[src/rtl/spi_gyro_responder.sv]
// -----------------------------------------------------------------------------
// spi_gyro_responder
//
// SPI responder (slave) that emulates a 3-axis gyro register map so the SPI
// master and gyro FSM can be exercised without the physical sensor.
// SPI mode 3 (CPOL=1, CPHA=1), MSB first. Everything runs on CLK; the SPI
// pins are treated as slow asynchronous inputs and synchronized.
//
// Frame format: one command byte (bit7 = read, bit6 = auto-increment,
// bits5:0 = register address) followed by any number of data bytes.
//
// Register map:
//   0x0F        WHO_AM_I (read-only, WHO_AM_I_VAL)
//   0x20..0x24  CTRL_REG1..5 (read/write, CTRL_REG1 resets to CTRL1_RST)
//   0x27        STATUS_REG (only with GYRO_STATUS_REG_EN, else reads 0x00)
//   0x28..0x2D  X lo/hi, Y lo/hi, Z lo/hi from the per-frame snapshot
//   others      read 0x00, writes ignored
//
// Optional feature macro: GYRO_STATUS_REG_EN (adds STATUS_REG at 0x27).
//
// Ports:
//   CLK          system clock, the only clock
//   RST_N        asynchronous active-low reset
//   SCLK         SPI clock from the master, idles high
//   SS           slave select, active-low
//   MOSI         master-out data
//   MISO         slave-out data (1 when not shifting read data)
//   MISO_OE      tristate enable, high while a frame is being served
//   X_IN/Y_IN/Z_IN  16-bit signed angular-rate samples
//   SAMPLE_VALID one-CLK pulse that latches X/Y/Z_IN into holding registers
//   CTRL1        current CTRL_REG1 contents
//   WR_STROBE    one-CLK pulse per completed register write
//   WR_ADDR      address of the last completed register write
//
// Debug: the FSM state is state_q (type state_t).
// -----------------------------------------------------------------------------
module spi_gyro_responder #(
    parameter logic [7:0] WHO_AM_I_VAL = 8'hD3,
    parameter logic [7:0] CTRL1_RST    = 8'h07,
    parameter int         SYNC_STAGES  = 2      // legal 2..3
) (
    input  logic        CLK,
    input  logic        RST_N,
    input  logic        SCLK,
    input  logic        SS,
    input  logic        MOSI,
    output logic        MISO,
    output logic        MISO_OE,
    input  logic [15:0] X_IN,
    input  logic [15:0] Y_IN,
    input  logic [15:0] Z_IN,
    input  logic        SAMPLE_VALID,
    output logic [7:0]  CTRL1,
    output logic        WR_STROBE,
    output logic [5:0]  WR_ADDR
);

    typedef enum logic [1:0] {
        ST_IDLE = 2'd0,
        ST_CMD  = 2'd1,
        ST_DATA = 2'd2
    } state_t;

    // ------------------------------------------------------------------
    // Input synchronizers and edge detection
    // ------------------------------------------------------------------
    logic [SYNC_STAGES-1:0] sclk_sync_q, sclk_sync_d;
    logic [SYNC_STAGES-1:0] ss_sync_q,   ss_sync_d;
    logic [SYNC_STAGES-1:0] mosi_sync_q, mosi_sync_d;
    logic                   sclk_prev_q, sclk_prev_d;
    logic                   ss_prev_q,   ss_prev_d;

    logic sclk_s, ss_s, mosi_s;
    logic sclk_rise, sclk_fall, ss_rise, ss_fall;

    always_comb begin
        sclk_sync_d = {sclk_sync_q[SYNC_STAGES-2:0], SCLK};
        ss_sync_d   = {ss_sync_q[SYNC_STAGES-2:0],   SS};
        mosi_sync_d = {mosi_sync_q[SYNC_STAGES-2:0], MOSI};
        sclk_prev_d = sclk_s;
        ss_prev_d   = ss_s;
    end

    assign sclk_s    = sclk_sync_q[SYNC_STAGES-1];
    assign ss_s      = ss_sync_q[SYNC_STAGES-1];
    assign mosi_s    = mosi_sync_q[SYNC_STAGES-1];
    assign sclk_rise = ~sclk_prev_q &  sclk_s;
    assign sclk_fall =  sclk_prev_q & ~sclk_s;
    assign ss_rise   = ~ss_prev_q   &  ss_s;
    assign ss_fall   =  ss_prev_q   & ~ss_s;

    // The SS synchronizer and its edge register reset to 0 (not to the idle
    // level). A frame can therefore only start after SS has been seen high
    // since reset: if reset is released while SS is already low, no fall is
    // ever detected and the responder waits for a full SS high->low cycle.
    always_ff @(posedge CLK or negedge RST_N) begin
        if (!RST_N) begin
            sclk_sync_q <= '1;
            ss_sync_q   <= '0;
            mosi_sync_q <= '0;
            sclk_prev_q <= 1'b1;
            ss_prev_q   <= 1'b0;
        end else begin
            sclk_sync_q <= sclk_sync_d;
            ss_sync_q   <= ss_sync_d;
            mosi_sync_q <= mosi_sync_d;
            sclk_prev_q <= sclk_prev_d;
            ss_prev_q   <= ss_prev_d;
        end
    end

    // ------------------------------------------------------------------
    // Sample holding / snapshot registers
    // ------------------------------------------------------------------
    logic [15:0] hold_x_q, hold_x_d, hold_y_q, hold_y_d, hold_z_q, hold_z_d;
    logic [15:0] snap_x_q, snap_x_d, snap_y_q, snap_y_d, snap_z_q, snap_z_d;

    // ------------------------------------------------------------------
    // Protocol state
    // ------------------------------------------------------------------
    state_t      state_q, state_d;
    logic [2:0]  bit_cnt_q, bit_cnt_d;
    logic [7:0]  shift_in_q, shift_in_d;
    logic [7:0]  shift_out_q, shift_out_d;
    logic        rw_q, rw_d;
    logic        ms_q, ms_d;
    logic [5:0]  addr_q, addr_d;
    logic        miso_q, miso_d;
    logic        miso_oe_q, miso_oe_d;
    logic [7:0]  ctrl1_q, ctrl1_d;
    logic [7:0]  ctrl2_q, ctrl2_d;
    logic [7:0]  ctrl3_q, ctrl3_d;
    logic [7:0]  ctrl4_q, ctrl4_d;
    logic [7:0]  ctrl5_q, ctrl5_d;
    logic        wr_strobe_q, wr_strobe_d;
    logic [5:0]  wr_addr_q, wr_addr_d;

    logic [7:0]  in_byte;       // shift_in with the bit arriving this CLK
    logic [5:0]  next_addr;     // address for the byte after the current one
    logic [5:0]  rd_addr;       // address whose contents get loaded next
    logic [7:0]  rd_data;
    logic        byte_done;     // 8th SCLK rise of a data byte, frame alive
    logic        rd_byte_done;

    assign in_byte      = {shift_in_q[6:0], mosi_s};
    assign next_addr    = ms_q ? (addr_q + 6'd1) : addr_q;
    assign byte_done    = (state_q == ST_DATA) && !ss_rise && sclk_rise &&
                          (bit_cnt_q == 3'd0);
    assign rd_byte_done = byte_done && rw_q;

    // At the end of the command byte the lookup uses the freshly received
    // address; at the end of a read data byte it uses the advanced address.
    always_comb begin
        rd_addr = next_addr;
        if (state_q == ST_CMD) begin
            rd_addr = in_byte[5:0];
        end
    end

`ifdef GYRO_STATUS_REG_EN
    // status_q[0]=XDA, [1]=YDA, [2]=ZDA
    logic [2:0] status_q, status_d;

    always_comb begin
        status_d = status_q;
        if (rd_byte_done) begin
            case (addr_q)
                6'h29:   status_d[0] = 1'b0;
                6'h2B:   status_d[1] = 1'b0;
                6'h2D:   status_d[2] = 1'b0;
                default: status_d = status_q;
            endcase
        end
        // A new sample in the same CLK as a clearing read wins.
        if (SAMPLE_VALID) begin
            status_d = 3'b111;
        end
    end

    always_ff @(posedge CLK or negedge RST_N) begin
        if (!RST_N) begin
            status_q <= 3'b000;
        end else begin
            status_q <= status_d;
        end
    end
`endif

    // Register read mux
    always_comb begin
        rd_data = 8'h00;
        case (rd_addr)
            6'h0F: rd_data = WHO_AM_I_VAL;
            6'h20: rd_data = ctrl1_q;
            6'h21: rd_data = ctrl2_q;
            6'h22: rd_data = ctrl3_q;
            6'h23: rd_data = ctrl4_q;
            6'h24: rd_data = ctrl5_q;
`ifdef GYRO_STATUS_REG_EN
            6'h27: rd_data = {4'b0000, &status_q, status_q};
`endif
            6'h28: rd_data = snap_x_q[7:0];
            6'h29: rd_data = snap_x_q[15:8];
            6'h2A: rd_data = snap_y_q[7:0];
            6'h2B: rd_data = snap_y_q[15:8];
            6'h2C: rd_data = snap_z_q[7:0];
            6'h2D: rd_data = snap_z_q[15:8];
            default: rd_data = 8'h00;
        endcase
    end

    // Next-state / datapath
    always_comb begin
        state_d     = state_q;
        bit_cnt_d   = bit_cnt_q;
        shift_in_d  = shift_in_q;
        shift_out_d = shift_out_q;
        rw_d        = rw_q;
        ms_d        = ms_q;
        addr_d      = addr_q;
        miso_d      = miso_q;
        ctrl1_d     = ctrl1_q;
        ctrl2_d     = ctrl2_q;
        ctrl3_d     = ctrl3_q;
        ctrl4_d     = ctrl4_q;
        ctrl5_d     = ctrl5_q;
        wr_strobe_d = 1'b0;
        wr_addr_d   = wr_addr_q;
        hold_x_d    = hold_x_q;
        hold_y_d    = hold_y_q;
        hold_z_d    = hold_z_q;
        snap_x_d    = snap_x_q;
        snap_y_d    = snap_y_q;
        snap_z_d    = snap_z_q;

        if (SAMPLE_VALID) begin
            hold_x_d = X_IN;
            hold_y_d = Y_IN;
            hold_z_d = Z_IN;
        end

        case (state_q)
            ST_IDLE: begin
                miso_d = 1'b1;
                if (ss_fall) begin
                    // Freeze the sample for the whole frame; a sample arriving
                    // in this very CLK is taken directly.
                    snap_x_d  = SAMPLE_VALID ? X_IN : hold_x_q;
                    snap_y_d  = SAMPLE_VALID ? Y_IN : hold_y_q;
                    snap_z_d  = SAMPLE_VALID ? Z_IN : hold_z_q;
                    bit_cnt_d = 3'd7;
                    state_d   = ST_CMD;
                end
            end

            ST_CMD: begin
                miso_d = 1'b1;
                if (ss_rise) begin
                    state_d = ST_IDLE;
                end else if (sclk_rise) begin
                    shift_in_d = in_byte;
                    if (bit_cnt_q == 3'd0) begin
                        rw_d      = in_byte[7];
                        ms_d      = in_byte[6];
                        addr_d    = in_byte[5:0];
                        bit_cnt_d = 3'd7;
                        state_d   = ST_DATA;
                        if (in_byte[7]) begin
                            shift_out_d = rd_data;
                        end
                    end else begin
                        bit_cnt_d = bit_cnt_q - 3'd1;
                    end
                end
            end

            ST_DATA: begin
                if (ss_rise) begin
                    // Partial byte is dropped: no write, no address advance.
                    miso_d  = 1'b1;
                    state_d = ST_IDLE;
                end else begin
                    if (sclk_fall && rw_q) begin
                        miso_d      = shift_out_q[7];
                        shift_out_d = {shift_out_q[6:0], 1'b0};
                    end
                    if (sclk_rise) begin
                        shift_in_d = in_byte;
                        if (bit_cnt_q == 3'd0) begin
                            bit_cnt_d = 3'd7;
                            addr_d    = next_addr;
                            if (rw_q) begin
                                shift_out_d = rd_data;
                            end else begin
                                case (addr_q)
                                    6'h20: ctrl1_d = in_byte;
                                    6'h21: ctrl2_d = in_byte;
                                    6'h22: ctrl3_d = in_byte;
                                    6'h23: ctrl4_d = in_byte;
                                    6'h24: ctrl5_d = in_byte;
                                    default: ctrl1_d = ctrl1_q;
                                endcase
                                if ((addr_q >= 6'h20) && (addr_q <= 6'h24)) begin
                                    wr_strobe_d = 1'b1;
                                    wr_addr_d   = addr_q;
                                end
                            end
                        end else begin
                            bit_cnt_d = bit_cnt_q - 3'd1;
                        end
                    end
                end
            end

            default: begin
                miso_d  = 1'b1;
                state_d = ST_IDLE;
            end
        endcase

        miso_oe_d = (state_d != ST_IDLE);
    end

    always_ff @(posedge CLK or negedge RST_N) begin
        if (!RST_N) begin
            state_q     <= ST_IDLE;
            bit_cnt_q   <= 3'd7;
            shift_in_q  <= 8'h00;
            shift_out_q <= 8'h00;
            rw_q        <= 1'b0;
            ms_q        <= 1'b0;
            addr_q      <= 6'h00;
            miso_q      <= 1'b1;
            miso_oe_q   <= 1'b0;
            ctrl1_q     <= CTRL1_RST;
            ctrl2_q     <= 8'h00;
            ctrl3_q     <= 8'h00;
            ctrl4_q     <= 8'h00;
            ctrl5_q     <= 8'h00;
            wr_strobe_q <= 1'b0;
            wr_addr_q   <= 6'h00;
            hold_x_q    <= 16'h0000;
            hold_y_q    <= 16'h0000;
            hold_z_q    <= 16'h0000;
            snap_x_q    <= 16'h0000;
            snap_y_q    <= 16'h0000;
            snap_z_q    <= 16'h0000;
        end else begin
            state_q     <= state_d;
            bit_cnt_q   <= bit_cnt_d;
            shift_in_q  <= shift_in_d;
            shift_out_q <= shift_out_d;
            rw_q        <= rw_d;
            ms_q        <= ms_d;
            addr_q      <= addr_d;
            miso_q      <= miso_d;
            miso_oe_q   <= miso_oe_d;
            ctrl1_q     <= ctrl1_d;
            ctrl2_q     <= ctrl2_d;
            ctrl3_q     <= ctrl3_d;
            ctrl4_q     <= ctrl4_d;
            ctrl5_q     <= ctrl5_d;
            wr_strobe_q <= wr_strobe_d;
            wr_addr_q   <= wr_addr_d;
            hold_x_q    <= hold_x_d;
            hold_y_q    <= hold_y_d;
            hold_z_q    <= hold_z_d;
            snap_x_q    <= snap_x_d;
            snap_y_q    <= snap_y_d;
            snap_z_q    <= snap_z_d;
        end
    end

    assign MISO      = miso_q;
    assign MISO_OE   = miso_oe_q;
    assign CTRL1     = ctrl1_q;
    assign WR_STROBE = wr_strobe_q;
    assign WR_ADDR   = wr_addr_q;

endmodule

[config.mk]
export PLATFORM = ihp-sg13g2
export DESIGN_NAME = spi_gyro_responder
export DESIGN_NICKNAME = d
export VERILOG_FILES = /design/src/rtl/spi_gyro_responder.sv
export SDC_FILE = /design/constraint.sdc
export NUM_CORES = 1
export LEC_CHECK = 0
export BUFFER_PORTS_ARGS = -buffer_cell sg13g2_buf_2
export CAP_MARGIN = 20
export CELL_PAD_IN_SITES_DETAIL_PLACEMENT = 1
export CELL_PAD_IN_SITES_GLOBAL_PLACEMENT = 2
export CORE_ASPECT_RATIO = 1.2
export CORE_MARGIN = 20
export CORE_UTILIZATION = 43
export CTS_CLUSTER_SIZE = 8
export DETAILED_ROUTE_END_ITERATION = 7
export PLACE_DENSITY = 0.83
export SLEW_MARGIN = 20
export SYNTH_ARGS = -nofsm -noshare
export SYNTH_HDL_FRONTEND = slang
export SYNTH_SLANG_ARGS = --single-unit
[constraint.sdc]
create_clock -name CLK -period 2.05 [get_ports CLK]
set_input_delay 0 -clock CLK [delete_from_list [all_inputs] [get_ports CLK]]
set_output_delay 0 -clock CLK [all_outputs]
set_load 0.01 [all_outputs]
==> results of run 1 <==
-- sequential cells by signal, summed over array words and instances, names as in the netlist, 2 cells and up --
| signal | cells |
|---|---|
| snap_z_q | 16 |
| ctrl4_q | 8 |
| hold_z_q | 16 |
| mosi_sync_q | 2 |
| shift_out_q | 8 |
| ctrl2_q | 8 |
| bit_cnt_q | 3 |
| hold_x_q | 16 |
| shift_in_q | 7 |
| ss_sync_q | 2 |
| snap_y_q | 16 |
| addr_q | 6 |
| hold_y_q | 16 |
| WR_ADDR | 6 |
| ctrl3_q | 8 |
| snap_x_q | 16 |
| CTRL1 | 8 |
| ctrl5_q | 8 |
| sclk_sync_q | 2 |
| state_q | 2 |
-- kinds of logic after synthesis --
family,after synthesis
XOR/XNOR,3
flip-flops,181
buffers and inverters,74
AO/OA/AOI/OAI,121
AND/OR/NAND/NOR,157
multiplexers,148
-- stage by stage --
step	instances	hold slack [ns]	instance area (um^2)
after floorplan	684	0.0322	14900
after global placement	792	0.0924	15700
after detailed placement	792	0.0921	15700
after CTS	906	0.00447	18200
after global routing	906	0.0108	18200
final	906	0.00762	18200
-- layout make-up --
type                            count  share of cell area [%]
Clock buffer                       49                    8.27
Clock inverter                     11                   0.329
Inverter                           20                   0.629
Multi-Input combinational cell    429                    30.0
Sequential cell                   181                    48.8
Timing Repair Buffer              216                    12.0
-- metal layers --
metal	global-route usage, %	vias up	part of all wire, %
Metal1	-	3041	-
Metal2	23.9	2967	55
Metal3	12.2	180	40
Metal4	0.742	4	5.0
Metal5	0	-	0.082
-- worst max-delay path by stage --
stage	depth (start not counted)	from	slack, ns	to
floorplan	11	bit_cnt_q[0]	0.60	ctrl3_q[1]
global placement	7	addr_q[0]	0.28	shift_out_q[2]
detailed placement	7	bit_cnt_q[0]	0.24	CTRL1[5]
CTS	7	bit_cnt_q[0]	0.21	CTRL1[5]
global route	9	bit_cnt_q[0]	0.09	ctrl3_q[1]
finish	7	addr_q[0]	0.20	shift_out_q[2]
-- cell usage in the layout, fill, tap and decap left out, types with 7 or more instances in the layout --
master	synthesis	final
sg13g2_and2_1	15	15
sg13g2_mux2_1	148	148
sg13g2_a221oi_1	19	19
sg13g2_nand3_1	13	13
sg13g2_o21ai_1	24	24
sg13g2_buf_16	0	16
sg13g2_buf_8	2	33
sg13g2_a22oi_1	32	32
sg13g2_nand2b_1	11	11
sg13g2_a21oi_1	36	36
sg13g2_dfrbpq_1	181	181
sg13g2_nor3_1	12	12
sg13g2_nor2b_1	12	12
sg13g2_nand2_1	31	31
sg13g2_nor4_1	7	7
sg13g2_buf_2	13	73
sg13g2_buf_1	33	89
sg13g2_a21o_1	7	7
sg13g2_dlygate4sd3_1	0	54
sg13g2_inv_1	19	30
sg13g2_nor2_1	29	29
-- power by group through the flow --
stage	Combinational, W	Sequential, W	Clock (W)
after global placement	0.000923	0.00564	0
after global routing	0.00113	0.00565	0.00364
final	0.00103	0.00560	0.00346
after detailed placement	0.000951	0.00565	0
after CTS	0.00103	0.00562	0.00348
after floorplan	0.000677	0.00550	0
==> flow_results.org, run 1 <==
** Floorplan
- In this run the count of I/O pins placed on the die edge is a little over 70.
- Well-tap cell count :: 0
- The region available for standard cell placement spans about 34000 um^2.
- The initial utilization of the core area, before any placement, comes to a little over two fifths.
- In this run the horizontal extent of the chip is about 210 um.
- FP Rows :: 53
- The floorplan step defined a die boundary enclosing about 50000 um^2.
- From bottom edge to top edge, the die measures 244 um.

** Place
- At the end of routability-driven placement, the weighted congestion stood at roughly 0.53.
- HPWL after detailed placement :: 24200 um
- The count of buffers added on input and output ports is 70.
- Minimum setup slack after placement :: roughly 0.24 ns

** Critical path
- The cell that appears most often on the critical path is sg13g2_a221oi_1.
- The worst setup path is captured at a register.
- On the worst path, the slowest cell contributes a delay of ~0.4 ns.
- Arrival @ worst endpoint :: ~2.1 ns
- The slowest stage of the critical path belongs to the cell sg13g2_nor4_1.
- Data on the critical path is required at its endpoint by ~2.3 ns.
- In this run the critical register-to-register path is captured at shift_out_q[2].
- Among cell families on the critical path, the largest total delay comes from simple AND/OR/NAND/NOR gates.
- For the worst flop-to-flop path, the logic depth is 7.
- Crit-path cells :: and4_1, nand4_1, and3_2, nor4_1, a21o_1, a221oi_1, a221oi_1
- Together, buffers and inverters on the worst path number 0.
- The worst setup path is of the reg -> reg kind.
- CP startpoint kind :: register
- Reg-to-reg startpoint :: addr_q[0]
- In this run the register-to-register setup slack is just over 0.2 ns.
- Along the worst path, the maximum fanout reaches 7.

** Clock tree
- Clock tree from TritonCTS :: built
- Max clock buf depth :: 3
- The root buffer cell chosen for the clock tree is sg13g2_buf_8.
- Sinks on the clock net :: between 150 and 200
- After clock tree synthesis, the repair step resized 0 gates.
- Worst-skew pair later-pin latency :: 0.38 ns
- Count of H-tree levels built during CTS :: 5
- Num CTS Buffers :: around 50
- For this design, the CTS-stage hold fixing added between 50 and 60 buffers.
- # Post-CTS Setup Buffers :: 0
- Clock-pin slew was measured on the worst setup and hold paths at approximately 0.03 ns.

** Yosys
- The synthesized netlist contains 34 unique library cells.
- Summing the sequential cell areas from Yosys gives around three fifths of the chip area.
- Summing every instance area after synthesis gives 14900 um^2.
- Synth top area share :: between 50 and 60%
- Summing the areas of all and, or, nand and nor instances in the mapped netlist gives 9.50% of the synthesized area.
- Of the total synthesized cell area, the portion taken by XOR and XNOR cells is less than 1%.
- The number of nets in the synthesized netlist is around 740.
- Post-synthesis average cell area :: between 20 and 25 um^2
- Most used flip-flop cell after synthesis :: sg13g2_dfrbpq_1
- Main area contributors after synthesis :: sg13g2_dfrbpq_1, sg13g2_mux2_1, sg13g2_a22oi_1
- For this run, the number of Yosys warnings is 1.
- Fraction of synthesized area in multiplexers :: around 18%
- Cell taking the most area after synthesis :: sg13g2_dfrbpq_1
- Cell types with the highest counts after synthesis :: sg13g2_dfrbpq_1, sg13g2_mux2_1, sg13g2_a21oi_1, sg13g2_buf_1, sg13g2_a22oi_1
- Summing the areas of all compound-gate instances in the mapped netlist gives between 8 and 9% of the synthesized area.
- After synthesis the netlist holds a flip-flop and latch count of around 180.
- The cell count after synthesis came out at 684.
- Main combinational cell family by area after synthesis :: multiplexers
- Most used standard cell by instance count after synthesis :: sg13g2_dfrbpq_1

** STA
- Setup violations remaining at the end of the flow were counted as 0.
- Unrepaired setup endpoints after global routing :: no
- Setup ws final :: a little over 0.2 ns
- Max transition margin :: 82.5%
- The worst path uses 90.0% of the clock period.
- The final-report max-slew violation count was 0.
- Tightest Pin Transition :: between 0.4 and 0.5 ns
- Fin. Hold Viols :: 0
- The worst path in the final design needs a cycle of between 1.5 and 2 ns, including I/O delays and setup.
- The number of max-fanout violations in the final report is 1.
- Fin Clk Skew :: 0.00667 ns
- TNS Setup :: 0 ns
- Derived from the worst setup path, the maximum achievable clock frequency is 542 MHz.

** Detailed routing
- Average routed wire per standard cell :: about 36 um
- Vias per std cell :: 6.83
- Final WL :: 33000 um
- Routed Metal2 length :: 18000 um
- Via count :: between 6000 and 7000
- Routed length on Metal4 :: between 1500 and 2000 um
- Remaining number of nets flagged by the antenna check after routing :: 0
- After the first detailed-routing iteration, the DRC count stood at roughly 320.
- Routed wl Metal3 :: about 13000 um
- Number of detailed-route iterations in the first pass :: 4
- DRC Markers :: 0

** Final layout
- Antenna Diode Count :: 0
- Fill cells in the final layout number a little over 2000.
- Final Core Density :: about 54%
- Relative to the synthesized area, the layout overhead comes to 21.9%.
- The sequential cells in the finished layout cover a total of 8870 um^2.
- Summing all multi-input logic gate instances after layout gives 5450 um^2.
- Fraction of layout instances using a drive strength above 1 :: 14.5%
- Nets@finish :: about 950

** Pwr
- Total Power :: between 0.01 and 0.015 W
- Sw Pwr :: 0.00189 W
- In this run, flip-flops and latches consume between 50% and 60% of the power.
- IR analysis of the VDD net gives a maximum drop of about 6800 uV.
- Comb pwr share :: between 10% and 20%
- For this design the static power due to leakage is about 1000 nW.
- Power density over cell area :: around 560 nW/um^2
- Of the total power, the share spent switching nets is between 10% and 20%.
- Cell-internal power :: 0.00820 W
- Proportion of power drawn by the clock network :: approximately 34%

** Global routing
- Via count of the first global-routing pass :: roughly 6800
- The first global-routing pass estimated 50600 um of wire.
- Total gr overflow :: 0
- Maximum number of pins on one net before global-route repair :: 17
- Global-route total usage across every layer :: between 8 and 9%
- Number of antenna violations at the first check in global routing :: 0

** Run status
- Outcome :: finished with violations
- The final reports fail on fanout limit.

** Flow run
- The tool flagged a number of max-cap violations equal to 0.

** Min path
- Type of the most critical hold path :: in -> async
Note: power is estimated with default switching activity, not from simulation.
==> run 2: changes to the inputs <==
REMOVE_ABC_BUFFERS = 1   (was unset)
==> run 2 against run 1 <==
Sequential cell count unchanged. Design area grew 0.53%. Global-route usage shrank 0.34 points. Worst hold slack improved by 0.024 ns. Critical path depth up 1. Critical path type unchanged. Count of clock-buffer cells in the layout unchanged. Total power up 0.24%. The flow still finishes with violations (fanout limit). Die area unchanged. Highest routed layer unchanged. Combinational power hardly changed.
==> flow_results.org, run 2 (synthesis results as in run 1) <==
** Run status
- Outcome :: finished with violations
- The checks that failed: fanout limit.

** Detailed routing
- Summing over every cut layer, the via total after detailed routing is between 6000 and 7000.
- Average routed wire per standard cell :: between 30 and 40 um
- The first detailed-routing pass took 4 iterations.
- Final WL :: between 30000 and 40000 um
- DRC Markers :: 0
- The first routing iteration left 355 violations.
- Vias per std cell :: approximately 6.7
- Remaining number of nets flagged by the antenna check after routing :: 0

** Floorplan
- Initial core utilization :: 44.0%
- Height of the chip :: around 240 um
- 71 I/O pins were placed.
- During tapcell insertion the tool placed 0 well taps.
- Measured along the x axis, the die boundary spans between 200 and 250 um.
- Core Region :: roughly 34000 um^2
- The die covers ~51000 um^2.
- FP Rows :: between 50 and 60

** Final layout
- Area added between synthesis and finish :: 22.5%
- The number of antenna diodes in the final layout is 0.
- Nets@finish :: 953
- Commonest non-fill, non-tap cells in the layout :: sg13g2_dfrbpq_1, sg13g2_mux2_1, sg13g2_buf_2, sg13g2_buf_1, sg13g2_dlygate4sd3_1
- Of the cells placed in the final design, the portion with a size suffix greater than 1 is 15.5%.
- Summed area of non-filler cells in the final layout :: 18300 um^2
- Most frequent standard cell in the layout excluding fill and tap cells :: sg13g2_dfrbpq_1

** Critical path
- For the worst setup path, the data arrival time is roughly 2.1 ns.
- Category of the worst setup path capture point :: register
- Traced cell by cell, the critical path runs through nor2b_1, buf_1, mux2_1, a21oi_1, and4_1, a21o_1, a221oi_1, a221oi_1.
- Most numerous cell on the critical path :: sg13g2_a221oi_1
- Critical-path maximum fanout :: 8
- On the worst path, the slowest cell contributes a delay of 0.33 ns.
- Type of the worst setup path :: reg -> reg
- Reg-to-reg startpoint :: state_q[0]
- Cell with the largest stage delay on the worst path :: sg13g2_nor2b_1
- STA puts the critical path data required time at 2.28 ns.
- Critical Path Source :: state_q[0]
- CP startpoint kind :: register
- R2r worst-path depth :: 8
- In this run the worst setup path terminates at shift_out_q[5].
- Capturing point of the worst reg2reg path :: shift_out_q[5]
- Worst setup slack for register-to-register paths :: between 0.2 and 0.25 ns

** Clock tree
- Max clock buf depth :: 3
- Worst-skew pair later-pin latency :: between 0.3 and 0.4 ns
- Clock root buffer :: sg13g2_buf_8
- The H-tree was split into 5 levels.
- Post-CTS resize count :: 0
- TritonCTS built the clock tree.
- Num CTS Buffers :: between 40 and 50
- The clock drives about 180 sinks.
- Clock transition at the registers of the reported paths :: approximately 0.030 ns

** STA
- Timing would allow up to around 550 MHz.
- Setup ws final :: about 0.22 ns
- Fin Clk Skew :: 0.00864 ns
- Summed over all failing endpoints, the final setup total negative slack is 0 ns.
- The final-report max-slew violation count came to 0.
- Number of max-fanout violations in the final report :: 1
- Final setup violation count :: 0
- For the pin with the worst max-slew slack, the measured transition is roughly 0.37 ns.
- The clock period could shrink to between 1.5 and 2 ns.
- The worst pin sits at a relative slew slack of a little under nine tenths.
- Final worst-path cycle share :: 89.4%
- The count of final hold-check violations came to 0.
- Unrepaired setup endpoints after global routing :: no

** Global routing
- Number of antenna violations at the first check in global routing :: 0
- Via count of the first global-routing pass :: about 6700
- Entering global routing, the biggest net connects 17 pins.
- For this run the aggregate overflow at the end of global routing stands at 0.
- Global-route total usage across every layer :: under 10%
- First-pass GRT wire length :: 49300 um

** Pwr
- The worst-case IR drop observed on VDD is 7260 uV.
- In this run the static leakage power is 1050 nW.
- Dividing total power by cell area gives a power density of between 500 and 600 nW/um^2.

** Min path
- Type of the most critical hold path :: in -> reg

** Place
- Placed Area :: 15800 um^2
- Count of buffers from port buffering :: 70
- Once detailed placement completed, the half-perimeter wirelength came to between 20000 and 25000 um.
- At the end of routability-driven placement, the weighted congestion stood at approximately 0.52.
- At the placement stage, the worst setup path has a slack of approximately 0.25 ns.

** Flow run
- The tool flagged a number of max-cap violations equal to 0.
## run 2: what timing repair did
item,4_1_cts,5_1_grt
endpoints found under the hold margin,101,0
setup buffers,0,0
hold buffers,57,0
## run 2: cell type report
type | instances | area, um^2
Multi-Input combinational cell | 429 | 5450
Timing Repair Buffer | 218 | 2290
Clock inverter | 11 | 59.9
Sequential cell | 181 | 8870
Clock buffer | 49 | 1500
Fill cell | 2018 | 15700
Inverter | 20 | 114
## run 2: worst max-delay path, delay by kind of cell (launching register included)
family	cells	cell delay, ns
and+or+nand+nor	2	0.59
AOI/OAI and AO/OA	4	0.46
DFF	1	0.25
muxes	1	0.21
buffers and inverters	1	0.19
## run 2: through the flow
step / util, % / hold WS [ns] / cells / total power [W]
after floorplan: - / 0.0322 / 630 / 0.00613
after global placement: 46.5 / 0.0926 / 791 / 0.00654
after detailed placement: 46.5 / 0.0952 / 791 / 0.00658
after CTS: 53.8 / 0.0297 / 908 / 0.0101
after global routing: 53.8 / 0.0318 / 908 / 0.0104
final: 53.8 / 0.0320 / 908 / 0.0101
## run 2: worst min-delay path by stage
stage / endpoint / cells past startpoint / slack, ns / startpoint
3_3_place_gp: ss_sync_q[0] / 1 / 0.09 / SS
5_1_grt: snap_y_q[7] / 3 / 0.03 / SAMPLE_VALID
4_1_cts: snap_z_q[12] / 3 / 0.03 / SAMPLE_VALID
6_report: snap_y_q[0] / 3 / 0.03 / SAMPLE_VALID
2_1_floorplan: mosi_sync_q[0] / 0 / 0.03 / MOSI
3_5_place_dp: mosi_sync_q[0] / 1 / 0.1 / MOSI
## run 2: layer usage
| metal | up-vias | track usage, % | routed length, um |
|---|---|---|---|
| Metal1 | 3043 | - | - |
| Metal2 | 2958 | 22.3 | 17300 |
| Metal3 | 122 | 12.7 | 13700 |
| Metal4 | 2 | 0.132 | 1240 |
| Metal5 | - | 0 | 32 |
## run 2: power by group
| part | switching (W) | internal (W) |
|---|---|---|
| registers | 0.000231 | 0.00536 |
| clock network | 0.00115 | 0.00233 |
| logic | 0.000522 | 0.000519 |
| total | 0.00190 | 0.00821 |
==> run 3: changes to the inputs <==
BUFFER_PORTS_ARGS = -buffer_cell sg13g2_buf_4   (was -buffer_cell sg13g2_buf_2)
CELL_PAD_IN_SITES_DETAIL_PLACEMENT = unset   (was 1)
CELL_PAD_IN_SITES_GLOBAL_PLACEMENT = unset   (was 2)
CORE_UTILIZATION = 35   (was 43)
PLACE_DENSITY = 0.54   (was 0.83)
==> run 3 against run 2 <==
Worst hold slack worse by 0.019 ns. Clock power down 1%. Setup slack better by 0.040 ns. Non-clock buffer count up 2. Clock skew down 0.00050 ns. Routed wire length down 7.5%. The flow still finishes with violations (fanout limit). Largest cell class unchanged.
==> flow_results.org, run 3 (synthesis results as in run 1) <==
** Run status
- Outcome :: finished with violations
- Violations in the final reports :: fanout limit

** Floorplan
- The total area inside the core boundary comes to approximately 42000 um^2.
- The initial utilization of the core area, before any placement, comes to between 30% and 40%.
- Count of pins on the block boundary :: 71
- Well-tap cell count :: 0
- The floorplan has approximately 60 rows.
- The die is 228 um wide.
- Height of the chip :: 266 um
- Area of the die :: approximately 60000 um^2

** Final layout
- Compared with the post-synthesis result, the final layout area differs by 24.9%.
- Fraction of layout instances using a drive strength above 1 :: between 10% and 20%
- Commonest non-fill, non-tap cells in the layout :: sg13g2_dfrbpq_1, sg13g2_mux2_1, sg13g2_buf_1
- Layout filler cell count :: 2413
- The repair_antennas step left the layout with diodes totalling 0.
- After the last flow step, the layout net total stands at about 960.
- The library cell used most frequently in the layout, excluding fill and tap cells, is sg13g2_dfrbpq_1.

** Clock tree
- Clock tree from TritonCTS :: built
- After clock tree synthesis, the repair step resized 0 gates.
- The clock passes through at most 3 buffers.
- For the worst-skew pair, the clock arrives at the later sink with an insertion delay of about 0.38 ns.
- The clock drives between 150 and 200 sinks.
- The number of setup buffers added after CTS is 0.
- Num CTS Buffers :: just under 50
- Clock transition at the registers of the reported paths :: around 0.03 ns
- In this run the clock root is driven by a sg13g2_buf_8.
- Count of H-tree levels built during CTS :: 5

** Global routing
- Summed over all layers, the global routing overflow is 0.
- Global routing used under 10% of the available tracks.
- Via count of the first global-routing pass :: between 6000 and 7000
- The first global-routing pass estimated 45400 um of wire.
- The initial antenna violation count is 0.
- Maximum number of pins on one net before global-route repair :: 17

** Critical path
- The worst setup path is launched from a register.
- Along the worst path, the maximum fanout reaches 8.
- Worst setup slack for register-to-register paths :: 0.26 ns
- Reg-to-reg startpoint :: state_q[0]
- The critical path is of the reg -> reg type.
- Counting cells, the worst reg-to-reg path comes to 8.
- The endpoint identified for the worst register-to-register timing path is shift_out_q[4].
- Data on the critical path is required at its endpoint by approximately 2.3 ns.
- Data on the critical path arrives at its endpoint at 2.01 ns.
- The worst setup path is captured at a register.
- Critical Path Source :: state_q[0]

** Detailed routing
- Via count :: roughly 6000
- Final WL :: slightly below 30000 um
- For this run, the detailed router's first-pass iteration total came to 5.
- After detailed routing, the number of remaining DRC violations is 0.
- Vias per std cell :: between 6 and 7
- Violation count after the first detailed-route iteration :: 292
- Remaining number of nets flagged by the antenna check after routing :: 0
- Dividing the detail-routed wire length by the instance count gives 32.8 um.

** Pwr
- In this run, the combinational gates consume 10.3% of the power.
- Sequential cells burn roughly 56% of the power.
- Sw Pwr :: between 0.0015 and 0.002 W
- Sw frac :: 18.0%
- The internal power of the cells totals between 0.008 and 0.009 W.
- In this run, the clock network consumes roughly a third of the power.
- Standby leakage power :: about 1600 nW
- VDD IR max :: roughly 6400 uV
- Dividing total power by cell area gives a power density of 539 nW/um^2.

** Min path
- The path with the worst hold slack has its endpoint at snap_x_q[2].
- Worst hold path startpoint :: SAMPLE_VALID
- Type of the most critical hold path :: in -> reg
- Worst Hold Depth :: 3

** STA
- Final setup violation count :: 0
- Max transition margin :: between 80% and 90%
- Fin Clk Skew :: 0.00814 ns
- Highest attainable clock frequency :: 558 MHz
- Fin. Hold Viols :: 0
- TNS Setup :: 0 ns
- For the pin with the worst max-slew slack, the measured transition is approximately 0.38 ns.
- Worst hold margin :: about 0.013 ns
- In the finished design, the share of the clock period the worst path needs comes to just under 90%.
- Unrepaired setup endpoints after global routing :: no
- The final-report max-slew violation count was 0.
- The routed design could run at a clock period as short as ~1.8 ns.
- The number of max-fanout violations in the final report is 1.

** Flow run
- # Max-Cap Violations :: 0

** Place
- In this run the tool buffered the top-level ports with 70 buffer cells.
- Summed over all nets, the half-perimeter wirelength after detailed placement is approximately 23000 um.
- At the end of routability-driven placement, the weighted congestion stood at a little over 0.5.
[run 3: cell types whose count changed in the layout (fill, tap and decap cells not counted), sizes merged]
cell	previous run	this run
buf	210	213
dlygate4sd3	57	56
[run 3: layout make-up]
cell class / instances / area (um^2) / area share (%)
clock buffer: 49 / 1500 / 8.07
clock inverter: 11 / 59.9 / 0.321
inverter: 20 / 114 / 0.613
multi-input combinational: 429 / 5450 / 29.2
sequential: 181 / 8870 / 47.6
timing repair buffer: 220 / 2650 / 14.2
[run 3: worst max path at each step]
stage,endpoint,slack [ns],cells after the start
2_1_floorplan,bit_cnt_q[2],0.13,5
3_5_place_dp,ctrl4_q[7],0.29,9
5_1_grt,ctrl4_q[5],0.11,9
6_report,shift_out_q[4],0.26,8
4_1_cts,ctrl4_q[7],0.26,9
3_3_place_gp,ctrl4_q[2],0.28,9
[run 3: what timing repair did]
item / 4_1_cts / 5_1_grt
hold buffers: 56 / 0
endpoints found under the setup margin: 0 / 0
endpoints found under the hold margin: 107 / 0
[run 3: layer usage]
layer   global-route usage, %  up-vias  routed length [um]
Metal1                      -     3040                   -
Metal2                   16.6     2813               15500
Metal3                   10.6      149               13400
Metal4                 0.0582        4                 926
Metal5                      0        -                  24
[run 3: worst max-delay path: stages, from the launching register on]
cell,delay (ns)
sg13g2_dfrbpq_1,0.25
sg13g2_nor2b_1,0.25
sg13g2_buf_8,0.14
sg13g2_buf_1,0.15
sg13g2_mux2_1,0.21
sg13g2_a221oi_1,0.19
sg13g2_and2_1,0.18
sg13g2_a221oi_1,0.11
sg13g2_a221oi_1,0.16
[run 3: power by group through the flow]
stage / registers [W] / clock network, W / logic (W)
global route: 0.00563 / 0.00362 / 0.00113
global placement: 0.00564 / 0 / 0.000944
CTS: 0.00560 / 0.00347 / 0.00104
floorplan: 0.00555 / 0 / 0.000576
finish: 0.00558 / 0.00343 / 0.00103
detailed placement: 0.00563 / 0 / 0.000958
[run 3: metrics by stage]
step	cell area (um^2)	util, %	setup slack, ns	power (W)	cells
CTS	18600	44.4	0.262	0.0101	910
global placement	16200	38.5	0.284	0.00658	794
global route	18600	44.4	0.113	0.0104	910
floorplan	14400	-	0.127	0.00613	630
finish	18600	44.4	0.258	0.0100	910
detailed placement	16200	38.5	0.289	0.00659	794
